`src/rtl/traffic_light_scheduler.sv`:
```
// Two-road intersection sequencer: green/yellow/all-red per road on a seconds countdown,
// with pedestrian green truncation and a configuration hold mode.
module traffic_light_scheduler #(
  parameter int unsigned TICK_CYCLES = 25000000,
  parameter int unsigned YELLOW_SEC  = 2,
  parameter int unsigned ALLRED_SEC  = 1,
  parameter int unsigned PED_CUT     = 3
) (
  input  logic       clk,
  input  logic       rst,
  input  logic       set,
  input  logic [3:0] green_a,
  input  logic [3:0] green_b,
  input  logic       ped_req,
  output logic [1:0] light_a,
  output logic [1:0] light_b,
  output logic [3:0] cur_sec,
  output logic [2:0] phase,
  output logic       led
);

  localparam int unsigned PW = (TICK_CYCLES > 1) ? $clog2(TICK_CYCLES) : 1;

  localparam logic [1:0] LAMP_GRN = 2'b00;
  localparam logic [1:0] LAMP_YEL = 2'b01;
  localparam logic [1:0] LAMP_RED = 2'b10;

  typedef enum logic [2:0] {
    CFG      = 3'd0,
    A_GRN    = 3'd1,
    A_YEL    = 3'd2,
    ALLRED_A = 3'd3,
    B_GRN    = 3'd4,
    B_YEL    = 3'd5,
    ALLRED_B = 3'd6
  } state_t;

  state_t        state;
  state_t        next_state;
  logic [PW-1:0] prescaler;
  logic          tick;
  logic [3:0]    load_sec;
  logic          is_green;

  // Green duration must fit a single display digit and never be zero.
  function automatic logic [3:0] green_load(input logic [3:0] g);
    logic [3:0] r;
    r = g;
    if (g == 4'd0) r = 4'd1;
    else if (g > 4'd9) r = 4'd9;
    return r;
  endfunction

  function automatic logic [1:0] lamp_a(input state_t s);
    logic [1:0] r;
    r = LAMP_RED;
    if (s == A_GRN) r = LAMP_GRN;
    else if (s == A_YEL) r = LAMP_YEL;
    return r;
  endfunction

  function automatic logic [1:0] lamp_b(input state_t s);
    logic [1:0] r;
    r = LAMP_RED;
    if (s == B_GRN) r = LAMP_GRN;
    else if (s == B_YEL) r = LAMP_YEL;
    return r;
  endfunction

  // Successor state and its duration, used only when the countdown expires.
  always_comb begin
    next_state = state;
    load_sec   = 4'd0;
    tick       = (prescaler == PW'(TICK_CYCLES - 1));
    is_green   = (state == A_GRN) || (state == B_GRN);
    unique case (state)
      ALLRED_B: begin next_state = A_GRN;    load_sec = green_load(green_a); end
      A_GRN:    begin next_state = A_YEL;    load_sec = 4'(YELLOW_SEC);      end
      A_YEL:    begin next_state = ALLRED_A; load_sec = 4'(ALLRED_SEC);      end
      ALLRED_A: begin next_state = B_GRN;    load_sec = green_load(green_b); end
      B_GRN:    begin next_state = B_YEL;    load_sec = 4'(YELLOW_SEC);      end
      B_YEL:    begin next_state = ALLRED_B; load_sec = 4'(ALLRED_SEC);      end
      default:  begin next_state = ALLRED_B; load_sec = 4'(ALLRED_SEC);      end
    endcase
  end

  always_ff @(posedge clk) begin
    if (rst) begin
      state     <= ALLRED_B;
      cur_sec   <= 4'(ALLRED_SEC);
      prescaler <= '0;
      led       <= 1'b0;
      light_a   <= LAMP_RED;
      light_b   <= LAMP_RED;
    end else if (set) begin
      state     <= CFG;
      cur_sec   <= 4'd0;
      prescaler <= '0;
      led       <= 1'b0;
      light_a   <= LAMP_RED;
      light_b   <= LAMP_RED;
    end else if (state == CFG) begin
      state     <= ALLRED_B;
      cur_sec   <= 4'(ALLRED_SEC);
      prescaler <= '0;
      led       <= 1'b0;
      light_a   <= LAMP_RED;
      light_b   <= LAMP_RED;
    end else begin
      prescaler <= tick ? '0 : prescaler + PW'(1);
      led       <= led | ped_req;
      // A pending request cuts the green short; this wins over a same-cycle decrement.
      if (led && is_green && (cur_sec > 4'(PED_CUT))) begin
        cur_sec <= 4'(PED_CUT);
      end else if (tick) begin
        if (cur_sec > 4'd1) begin
          cur_sec <= cur_sec - 4'd1;
        end else begin
          state   <= next_state;
          cur_sec <= load_sec;
          light_a <= lamp_a(next_state);
          light_b <= lamp_b(next_state);
          if ((next_state == A_YEL) || (next_state == B_YEL)) led <= ped_req;
        end
      end
    end
  end

  assign phase = state;

endmodule
```
`config.mk`:
```
export PLATFORM = ihp-sg13g2
export DESIGN_NAME = traffic_light_scheduler
export DESIGN_NICKNAME = d
export VERILOG_FILES = /design/src/rtl/traffic_light_scheduler.sv
export SDC_FILE = /design/constraint.sdc
export NUM_CORES = 1
export LEC_CHECK = 0
export BUFFER_PORTS_ARGS = -buffer_cell sg13g2_buf_2
export CORE_MARGIN = 20
export CORE_UTILIZATION = 45
export CTS_CLUSTER_DIAMETER = 40
export DETAILED_ROUTE_END_ITERATION = 8
export PLACE_DENSITY = 0.71
export SLEW_MARGIN = 15
export SYNTH_ARGS = -nofsm -noshare
export SYNTH_HDL_FRONTEND = slang
export SYNTH_SLANG_ARGS = --single-unit
```
`constraint.sdc`:
```
create_clock -name clk -period 3.03 [get_ports clk]
set_input_delay 0.606 -clock clk [delete_from_list [all_inputs] [get_ports clk]]
set_output_delay 0.606 -clock clk [all_outputs]
set_load 0.05 [all_outputs]
```
==> results of run 1 <==
==> path summary, 6_finish.rpt <==
kind | start | to | slack [ns] | cells after the start
setup / recovery | prescaler[0] | prescaler[19] | 1.32 | 6
hold / removal | light_b[0] | light_b[0] | 0.30 | 2
setup reg to reg | prescaler[0] | prescaler[19] | 1.32 | 6
hold reg to reg | light_b[0] | light_b[0] | 0.30 | 2
==> synthesized netlist by cell type, drive strengths merged <==
master / instances / area, sq um
nand2: 13 / 94.35
or4: 3 / 43.55
buf: 11 / 125.2
a22oi: 1 / 10.85
dfrbpq: 37 / 1813
nand2b: 4 / 41.73
nand3b: 4 / 50.80
xor2: 16 / 232.2
or2: 6 / 54.43
nor3: 7 / 63.50
mux2: 3 / 54.43
a21oi: 12 / 108.9
o21ai: 12 / 108.9
and3: 3 / 38.10
nor2b: 3 / 27.22
nor2: 39 / 286.7
tiehi: 1 / 7.258
and4: 4 / 58.06
a221oi: 4 / 58.06
nand4: 12 / 130.6
nor4: 3 / 65.32
nand3: 8 / 72.58
xnor2: 9 / 130.6
a21o: 1 / 12.70
and2: 6 / 54.43
or3: 4 / 50.80
inv: 10 / 54.43
==> worst min-delay path, cell delays in order (launching register included) <==
cell,delay [ns]
dfrbpq_1,0.18
nand2_1,0.04
a21oi_1,0.05
==> report_power, final <==
group | internal [W] | switching, W
combinational | 0.0000174 | 0.0000312
clock | 0.000112 | 0.000112
sequential | 0.000658 | 0.00000434
==> cells by family (layout without fill, tap and decap cells) <==
group,count (synthesis),count (layout)
AND/OR/NAND/NOR,119,119
XOR/XNOR,25,25
other,1,37
multiplexers,3,3
AO/OA/AOI/OAI,30,30
buffers and inverters,21,56
flip-flops,37,37
==> state kept, by name (all words and copies together) (netlist names) <==
register / cells
prescaler: 25
led: 1
light_b: 2
light_a: 2
cur_sec: 4
phase: 3
==> through the flow <==
step                power (W)  setup slack [ns]  instance area, sq um
finish              0.0009347             1.324                  4420
global route        0.0009655             1.198                  4420
CTS                 0.0009409             1.306                  4420
detailed placement  0.0007178             1.317                  4273
global placement    0.0007170             1.411                  4273
floorplan           0.0007018             1.706                  4110
==> layer usage <==
metal,track usage (%),share of wire (%),vias up
Metal2,12.67,53,725
Metal5,0,0,-
Metal4,0,1.3,0
Metal3,8.185,46,17
Metal1,-,-,948
==> final cells by class <==
cell class                 count  share of cell area [%]
timing repair buffer          34                   6.527
multi-input combinational    177                   41.83
clock buffer                   9                   2.956
tie                           37                   6.076
clock inverter                 3                  0.3695
inverter                      10                   1.232
sequential                    37                   41.01
==> metrics.yaml, run 1 <==
grt_pass1_vias: 1699
worstPathArrival_ns: 1.80
fp-row-count: 23
dpl.cell_count: 295
grt_max_degree: 9
synth_compound_area_share_pct: 7.778
drv_fanout: 0
numCtsBuffers: 9
final_cell_mix: "nor2_1, dfrbpq_1, tiehi"
dieHeight_microns: 132.5
htreeDepth: 3
slowest_stage: "nor4_2"
cts_sinks: 37
overflow: 0
path_cells: "nand4_1, nor4_2, buf_1, nand4_1, xor2_1, nor2_1"
fmax_mhz: 586.2
post-route-util_pct: 55.16
cpPeakStageDelay_ns: 0.42
tap_cells: 0
rsz0062_at_grt: "no"
critical_path_class: "register to register"
path_delay_family: "simple AND/OR/NAND/NOR gates"
numPortBuffers: 23
regArea_sq_um: 1813
syn_inst: 236
grt_pass1_wl_microns: 9792
status: "complete, no violations"
period_share_pct: 56.30
whs_ns: 0.3045
drive_above_1_share_pct: 12.05
place_congestion: 0.4989
ant_nets: 0
coreArea_sq_um: 8012
hp-class: "register to register"
avgSynthCellArea_sq_um: 16.31
relSlewSlack_pct: 83.85
syn-cell-area_sq_um: 3848
viasPerCell: 5.505
cts_hold_buffers: 0
cts_tree: "done"
period_needed_ns: 1.706
initial_core_util_pct: 48.03
clk_pin_slew_ns: 0.04
drt-initial-drc-count: 114
synth-xor-area-share_pct: 9.430
synth_seq_cells: 37
p_per_area_nw_per_um2: 211.5
routed_wl_microns: 6166
endpoint_kind: "register"
p_leak_nw: 234.3
antenna_cells: 0
tns_ns: 0
areaGrowthSynthToFinish_pct: 14.85
fill_cells: 469
worst_slew_pin_slew_ns: 0.4050
crit_required_ns: 3.13
synth_warnings: 1
antenna_found_initial: 0
setup_viol: 0
finalHoldViolations: 0
track_usage_pct: 5.076
wl_metal2_microns: 3273
hpwl_microns: 4797
critPathBufInv: 1
synth_comb_area_leader: "simple AND/OR/NAND/NOR gates"
startpoint_type: "register"
multiInputGateArea_sq_um: 1849
synthMuxAreaShare_pct: 1.414
clk_latency_ns: 0.23
cap_viol_max_count: 0
synth-simple-area-share_pct: 29.42
wl_metal4_microns: 81
cp_max_fo: 8
post_cts_resized: 0
yosysSeqAreaShare_pct: 47.10
route.detailed.drc: 0
wl_per_cell_microns: 20.08
first_pass_iters: 4
stdcell_count: 307
cts_setup_buffers: 0
synth_cell_types: 32
clock-root-buffer: "buf_4"
fin_nets: 318
mostFrequentLayoutCell: "nor2_1"
dr_wl_metal3_microns: 2811
dr_total_vias: 1690
slew_violations: 0
fp.dieW_microns: 132.5
path_common_cell: "nand4_1"
peakVddDrop_uv: 1031
max-clock-path-buffers: 2
skew_ns: 0.01062
io_pins: 24
die_area_sq_um: 17550
Power figures use the tool's default switching activity.
==> run 2, diff against run 1 <==
PLACE_DENSITY = 0.73   (was 0.71)
clock period = 1.5 ns   (was 3.03 ns; I/O delays follow)
==> run 2 against run 1 <==
  * Clock skew down 0.0068 ns
  * Power increased by 100%
  * Global-route usage fell by 0.064 points
  * Sequential power up 100%
  * Maximum frequency increased by 23%
  * Worst hold slack worse by 0.050 ns
  * Combinational power up 100%
  * Largest power group unchanged
==> metrics.yaml, run 2 (synthesized netlist as in run 1, its figures left out) <==
critical_path_class: "register to register"
clock-root-buffer: "buf_4"
initial_core_util_pct: 48.03
dr_wl_metal3_microns: 2648
drv_fanout: 0
fp-row-count: 23
period_share_pct: 92.64
areaGrowthSynthToFinish_pct: 16.31
crit_required_ns: 1.62
metal2_usage_pct: 13.21
status: "complete, no violations"
htreeDepth: 3
fill_cells: 443
post-route-util_pct: 55.86
critPathBufInv: 0
track_usage_pct: 5.012
period_needed_ns: 1.390
die_area_sq_um: 17550
mostFrequentLayoutCell: "nor2_1"
grt_max_degree: 9
cpPeakStageDelay_ns: 0.32
use_metal3_pct: 7.560
cts_hold_buffers: 0
clk_pin_slew_ns: 0.04
p_per_area_nw_per_um2: 420.3
regMostFlops: "prescaler"
dr_total_vias: 1753
antenna_cells: 0
ant_nets: 0
grt_pass1_vias: 1746
wl_metal4_microns: 137
busiest_layer: "Metal2"
worst_slew_pin_slew_ns: 0.2368
cap_viol_max_count: 0
slew_violations: 0
routed_wl_microns: 5983
metal4_usage_pct: 0
wl_metal2_microns: 3196
cp_max_fo: 7
final_area_sq_um: 4476
coreArea_sq_um: 8012
rsz0062_at_grt: "no"
endpoint_kind: "register"
p_leak_nw: 237.6
grt_pass1_wl_microns: 9892
hp-class: "input pin to register"
clk_latency_ns: 0.22
peakVddDrop_uv: 3556
antenna_found_initial: 0
tns_ns: 0
drt-initial-drc-count: 130
finalHoldViolations: 0
place_congestion: 0.4971
path_delay_family: "simple AND/OR/NAND/NOR gates"
io_pins: 24
path_cells: "nand4_1, nor4_2, and4_1, mux2_1, or2_1"
cts_sinks: 37
hpwl_microns: 4699
relSlewSlack_pct: 90.56
route.detailed.drc: 0
fmax_mhz: 719.6
drive_above_1_share_pct: 12.74
first_pass_iters: 6
final_cell_mix: "nor2_1, dfrbpq_1, tiehi"
largest_reg_flops: 25
slowest_stage: "and4_1"
overflow: 0
setup_viol: 0
cts_tree: "done"
startpoint_type: "register"
worstPathArrival_ns: 1.50
fp.dieW_microns: 132.5
dieHeight_microns: 132.5
numCtsBuffers: 9
fin_nets: 325
max-clock-path-buffers: 2
numPortBuffers: 23
postPlaceCellArea_sq_um: 4313
viasPerCell: 5.583
skew_ns: 0.003835
wl_per_cell_microns: 19.05
tap_cells: 0
-- run 2: cell count changes in the layout (fill, tap and decap cells not counted), sizes merged --
| cell | previous run | this run |
|---|---|---|
| buf | 43 | 50 |
-- run 2: path summary, 6_finish.rpt --
path,startpoint,slack (ns),end,cells past startpoint
min,ped_req,0.25,led,3
min reg2reg,light_b[0],0.30,light_b[0],2
max,prescaler[18],0.11,light_b[1],5
max reg2reg,prescaler[18],0.11,light_b[1],5
-- run 2: per-layer routing --
metal	up-vias	part of all wire, %
Metal5	-	0
Metal4	0	2.3
Metal1	961	-
Metal2	772	53
Metal3	20	44
-- run 2: where the power goes --
| group | switching, W | internal, W |
|---|---|---|
| clock network | 0.000221 | 0.000225 |
| registers | 0.00000765 | 0.00133 |
| logic | 0.0000619 | 0.0000356 |
-- run 2: worst min-delay path: stages --
cell and delay (ns):
buf_2 0.06, inv_1 0.04, a21oi_1 0.05
-- run 2: metrics by stage --
| stage | power [W] | hold WS [ns] | std cells | setup WS, ns |
|---|---|---|---|---|
| floorplan | 0.001418 | 0.2821 | 272 | 0.2112 |
| global placement | 0.001449 | 0.2859 | 300 | 0.1368 |
| detailed placement | 0.001449 | 0.2897 | 300 | 0.06859 |
| CTS | 0.001900 | 0.2482 | 312 | 0.05548 |
| global route | 0.001950 | 0.2487 | 314 | 0.02358 |
| finish | 0.001881 | 0.2541 | 314 | 0.1103 |
-- run 2: timing repair --
action	4_1_cts	5_1_grt
setup buffers	0	2
resized for setup	0	0
endpoints found under the setup margin	0	15
-- run 2: final cells by class --
type	count	area [sq um]	share of cell area (%)
inverters	10	54.43	1.216
clock buffers	9	130.6	2.919
tie cells	37	268.5	5.999
clock inverters	3	16.33	0.3648
repair buffers	41	344.7	7.702
flip-flops and latches	37	1813	40.49
multi-input cells	177	1849	41.31
==> run 3, diff against run 2 <==
CORE_UTILIZATION = 53   (was 45)
PLACE_DENSITY = 0.84   (was 0.73)
==> run 3 against run 2 <==
  * Non-clock buffer count unchanged
  * Die area decreased by 11%
  * Maximum frequency increased by 0.92%
  * Critical path depth unchanged
  * Critical path type unchanged
==> metrics.yaml, run 3 (synthesized netlist as in run 1, its figures left out) <==
power_w: 0.001882
place_congestion: 0.4797
peakVddDrop_uv: 4898
worst_slack_ns: 0.1230
cts_hold_buffers: 0
path_delay_family: "simple AND/OR/NAND/NOR gates"
relSlewSlack_pct: 86.95
antenna_cells: 0
grt_pass1_wl_microns: 10370
routed_wl_microns: 6321
clk_latency_ns: 0.23
worst_slew_pin_slew_ns: 0.3273
final_cell_mix: "nor2_1, dfrbpq_1, tiehi"
drt-initial-drc-count: 105
period_needed_ns: 1.377
fp.dieW_microns: 125.2
hpwl_microns: 4999
largest_reg_flops: 25
coreArea_sq_um: 6744
slowest_stage: "and4_1"
regMostFlops: "prescaler"
dr_total_vias: 1771
clk_pin_slew_ns: 0.04
cts_tree: "done"
grt_max_degree: 9
fin_nets: 325
ff2ff_setup_slack_ns: 0.12
ant_nets: 0
numCtsBuffers: 9
die_area_sq_um: 15680
rsz0062_at_grt: "no"
tns_ns: 0
endpoint_kind: "register"
cpPeakStageDelay_ns: 0.30
overflow: 0
skew_ns: 0.005946
antenna_found_initial: 0
path_cells: "nand4_1, nor4_2, and4_1, mux2_1, or2_1"
p_per_area_nw_per_um2: 419.7
slew_violations: 0
wl_per_cell_microns: 20.13
period_share_pct: 91.80
fp-row-count: 21
numPortBuffers: 23
post-route-util_pct: 66.48
dieHeight_microns: 125.2
cts_sinks: 37
crit_required_ns: 1.61
tap_cells: 0
fill_cells: 346
p_leak_nw: 159.6
drv_fanout: 0
io_pins: 24
areaGrowthSynthToFinish_pct: 16.50
clock-root-buffer: "buf_4"
cap_viol_max_count: 0
track_usage_pct: 5.834
startpoint_type: "register"
cp_max_fo: 7
status: "complete, no violations"
htreeDepth: 3
route.detailed.drc: 0
fmax_mhz: 726.2
drive_above_1_share_pct: 14.01
mostFrequentLayoutCell: "nor2_1"
first_pass_iters: 4
max-clock-path-buffers: 2
finalHoldViolations: 0
setup_viol: 0
critPathBufInv: 0
pre_cts_slack_ns: 0.08531
worstPathArrival_ns: 1.49
critical_path_class: "register to register"
grt_pass1_vias: 1777
hp-class: "input pin to register"
initial_core_util_pct: 57.06
viasPerCell: 5.640
==> run 3: changes by cell type in the layout (fill, tap and decap cells not counted) <==
cell	delta
buf_1	-4
buf_2	+4
==> run 3: report_power, final <==
part	switching (W)	internal (W)	total, W
clock	0.000218	0.000225	0.000444
sequential	0.00000992	0.00133	0.00134
combinational	0.0000625	0.0000358	0.0000983
==> run 3: area by class of cell <==
cell class              count  area (sq um)  area share [%]
clock buffers               9         130.6           2.914
clock inverters             3         16.33          0.3642
tie cells                  37         268.5           5.989
multi-input cells         177          1849           41.24
inverters                  10         54.43           1.214
repair buffers             41         352.0           7.851
flip-flops and latches     37          1813           40.43
==> run 3: timing repair <==
action	4_1_cts	5_1_grt
setup buffers	0	1
resized for setup	0	3
setup endpoints to repair	0	23
==> run 3: per-layer routing <==
layer / routed length (microns) / vias up / track usage (%)
Metal5: 0 / - / 0
Metal4: 328 / 0 / 0.3300
Metal3: 2560 / 54 / 8.460
Metal2: 3433 / 760 / 15.48
Metal1: - / 957 / -
==> run 3: worst paths after layout <==
kind                       from         end  depth (start not counted)
setup / recovery  prescaler[18]  light_a[1]                          5
hold / removal          ped_req         led                          3
setup reg to reg  prescaler[18]  light_a[1]                          5
hold reg to reg      light_b[0]  light_b[0]                          2
==> run 3: through the flow <==
stage	instances	instance area (sq um)	hold slack, ns
floorplan	272	4110	0.2821
global placement	301	4322	0.2874
detailed placement	301	4322	0.2921
CTS	313	4469	0.2478
global route	314	4483	0.2389
finish	314	4483	0.2537
==> run 3: worst register-to-register path, stage delays in order (launching register included) <==
cell and delay (ns):
dfrbpq_1 0.22, nand4_1 0.24, nor4_2 0.21, and4_1 0.30, mux2_1 0.20, or2_1 0.10
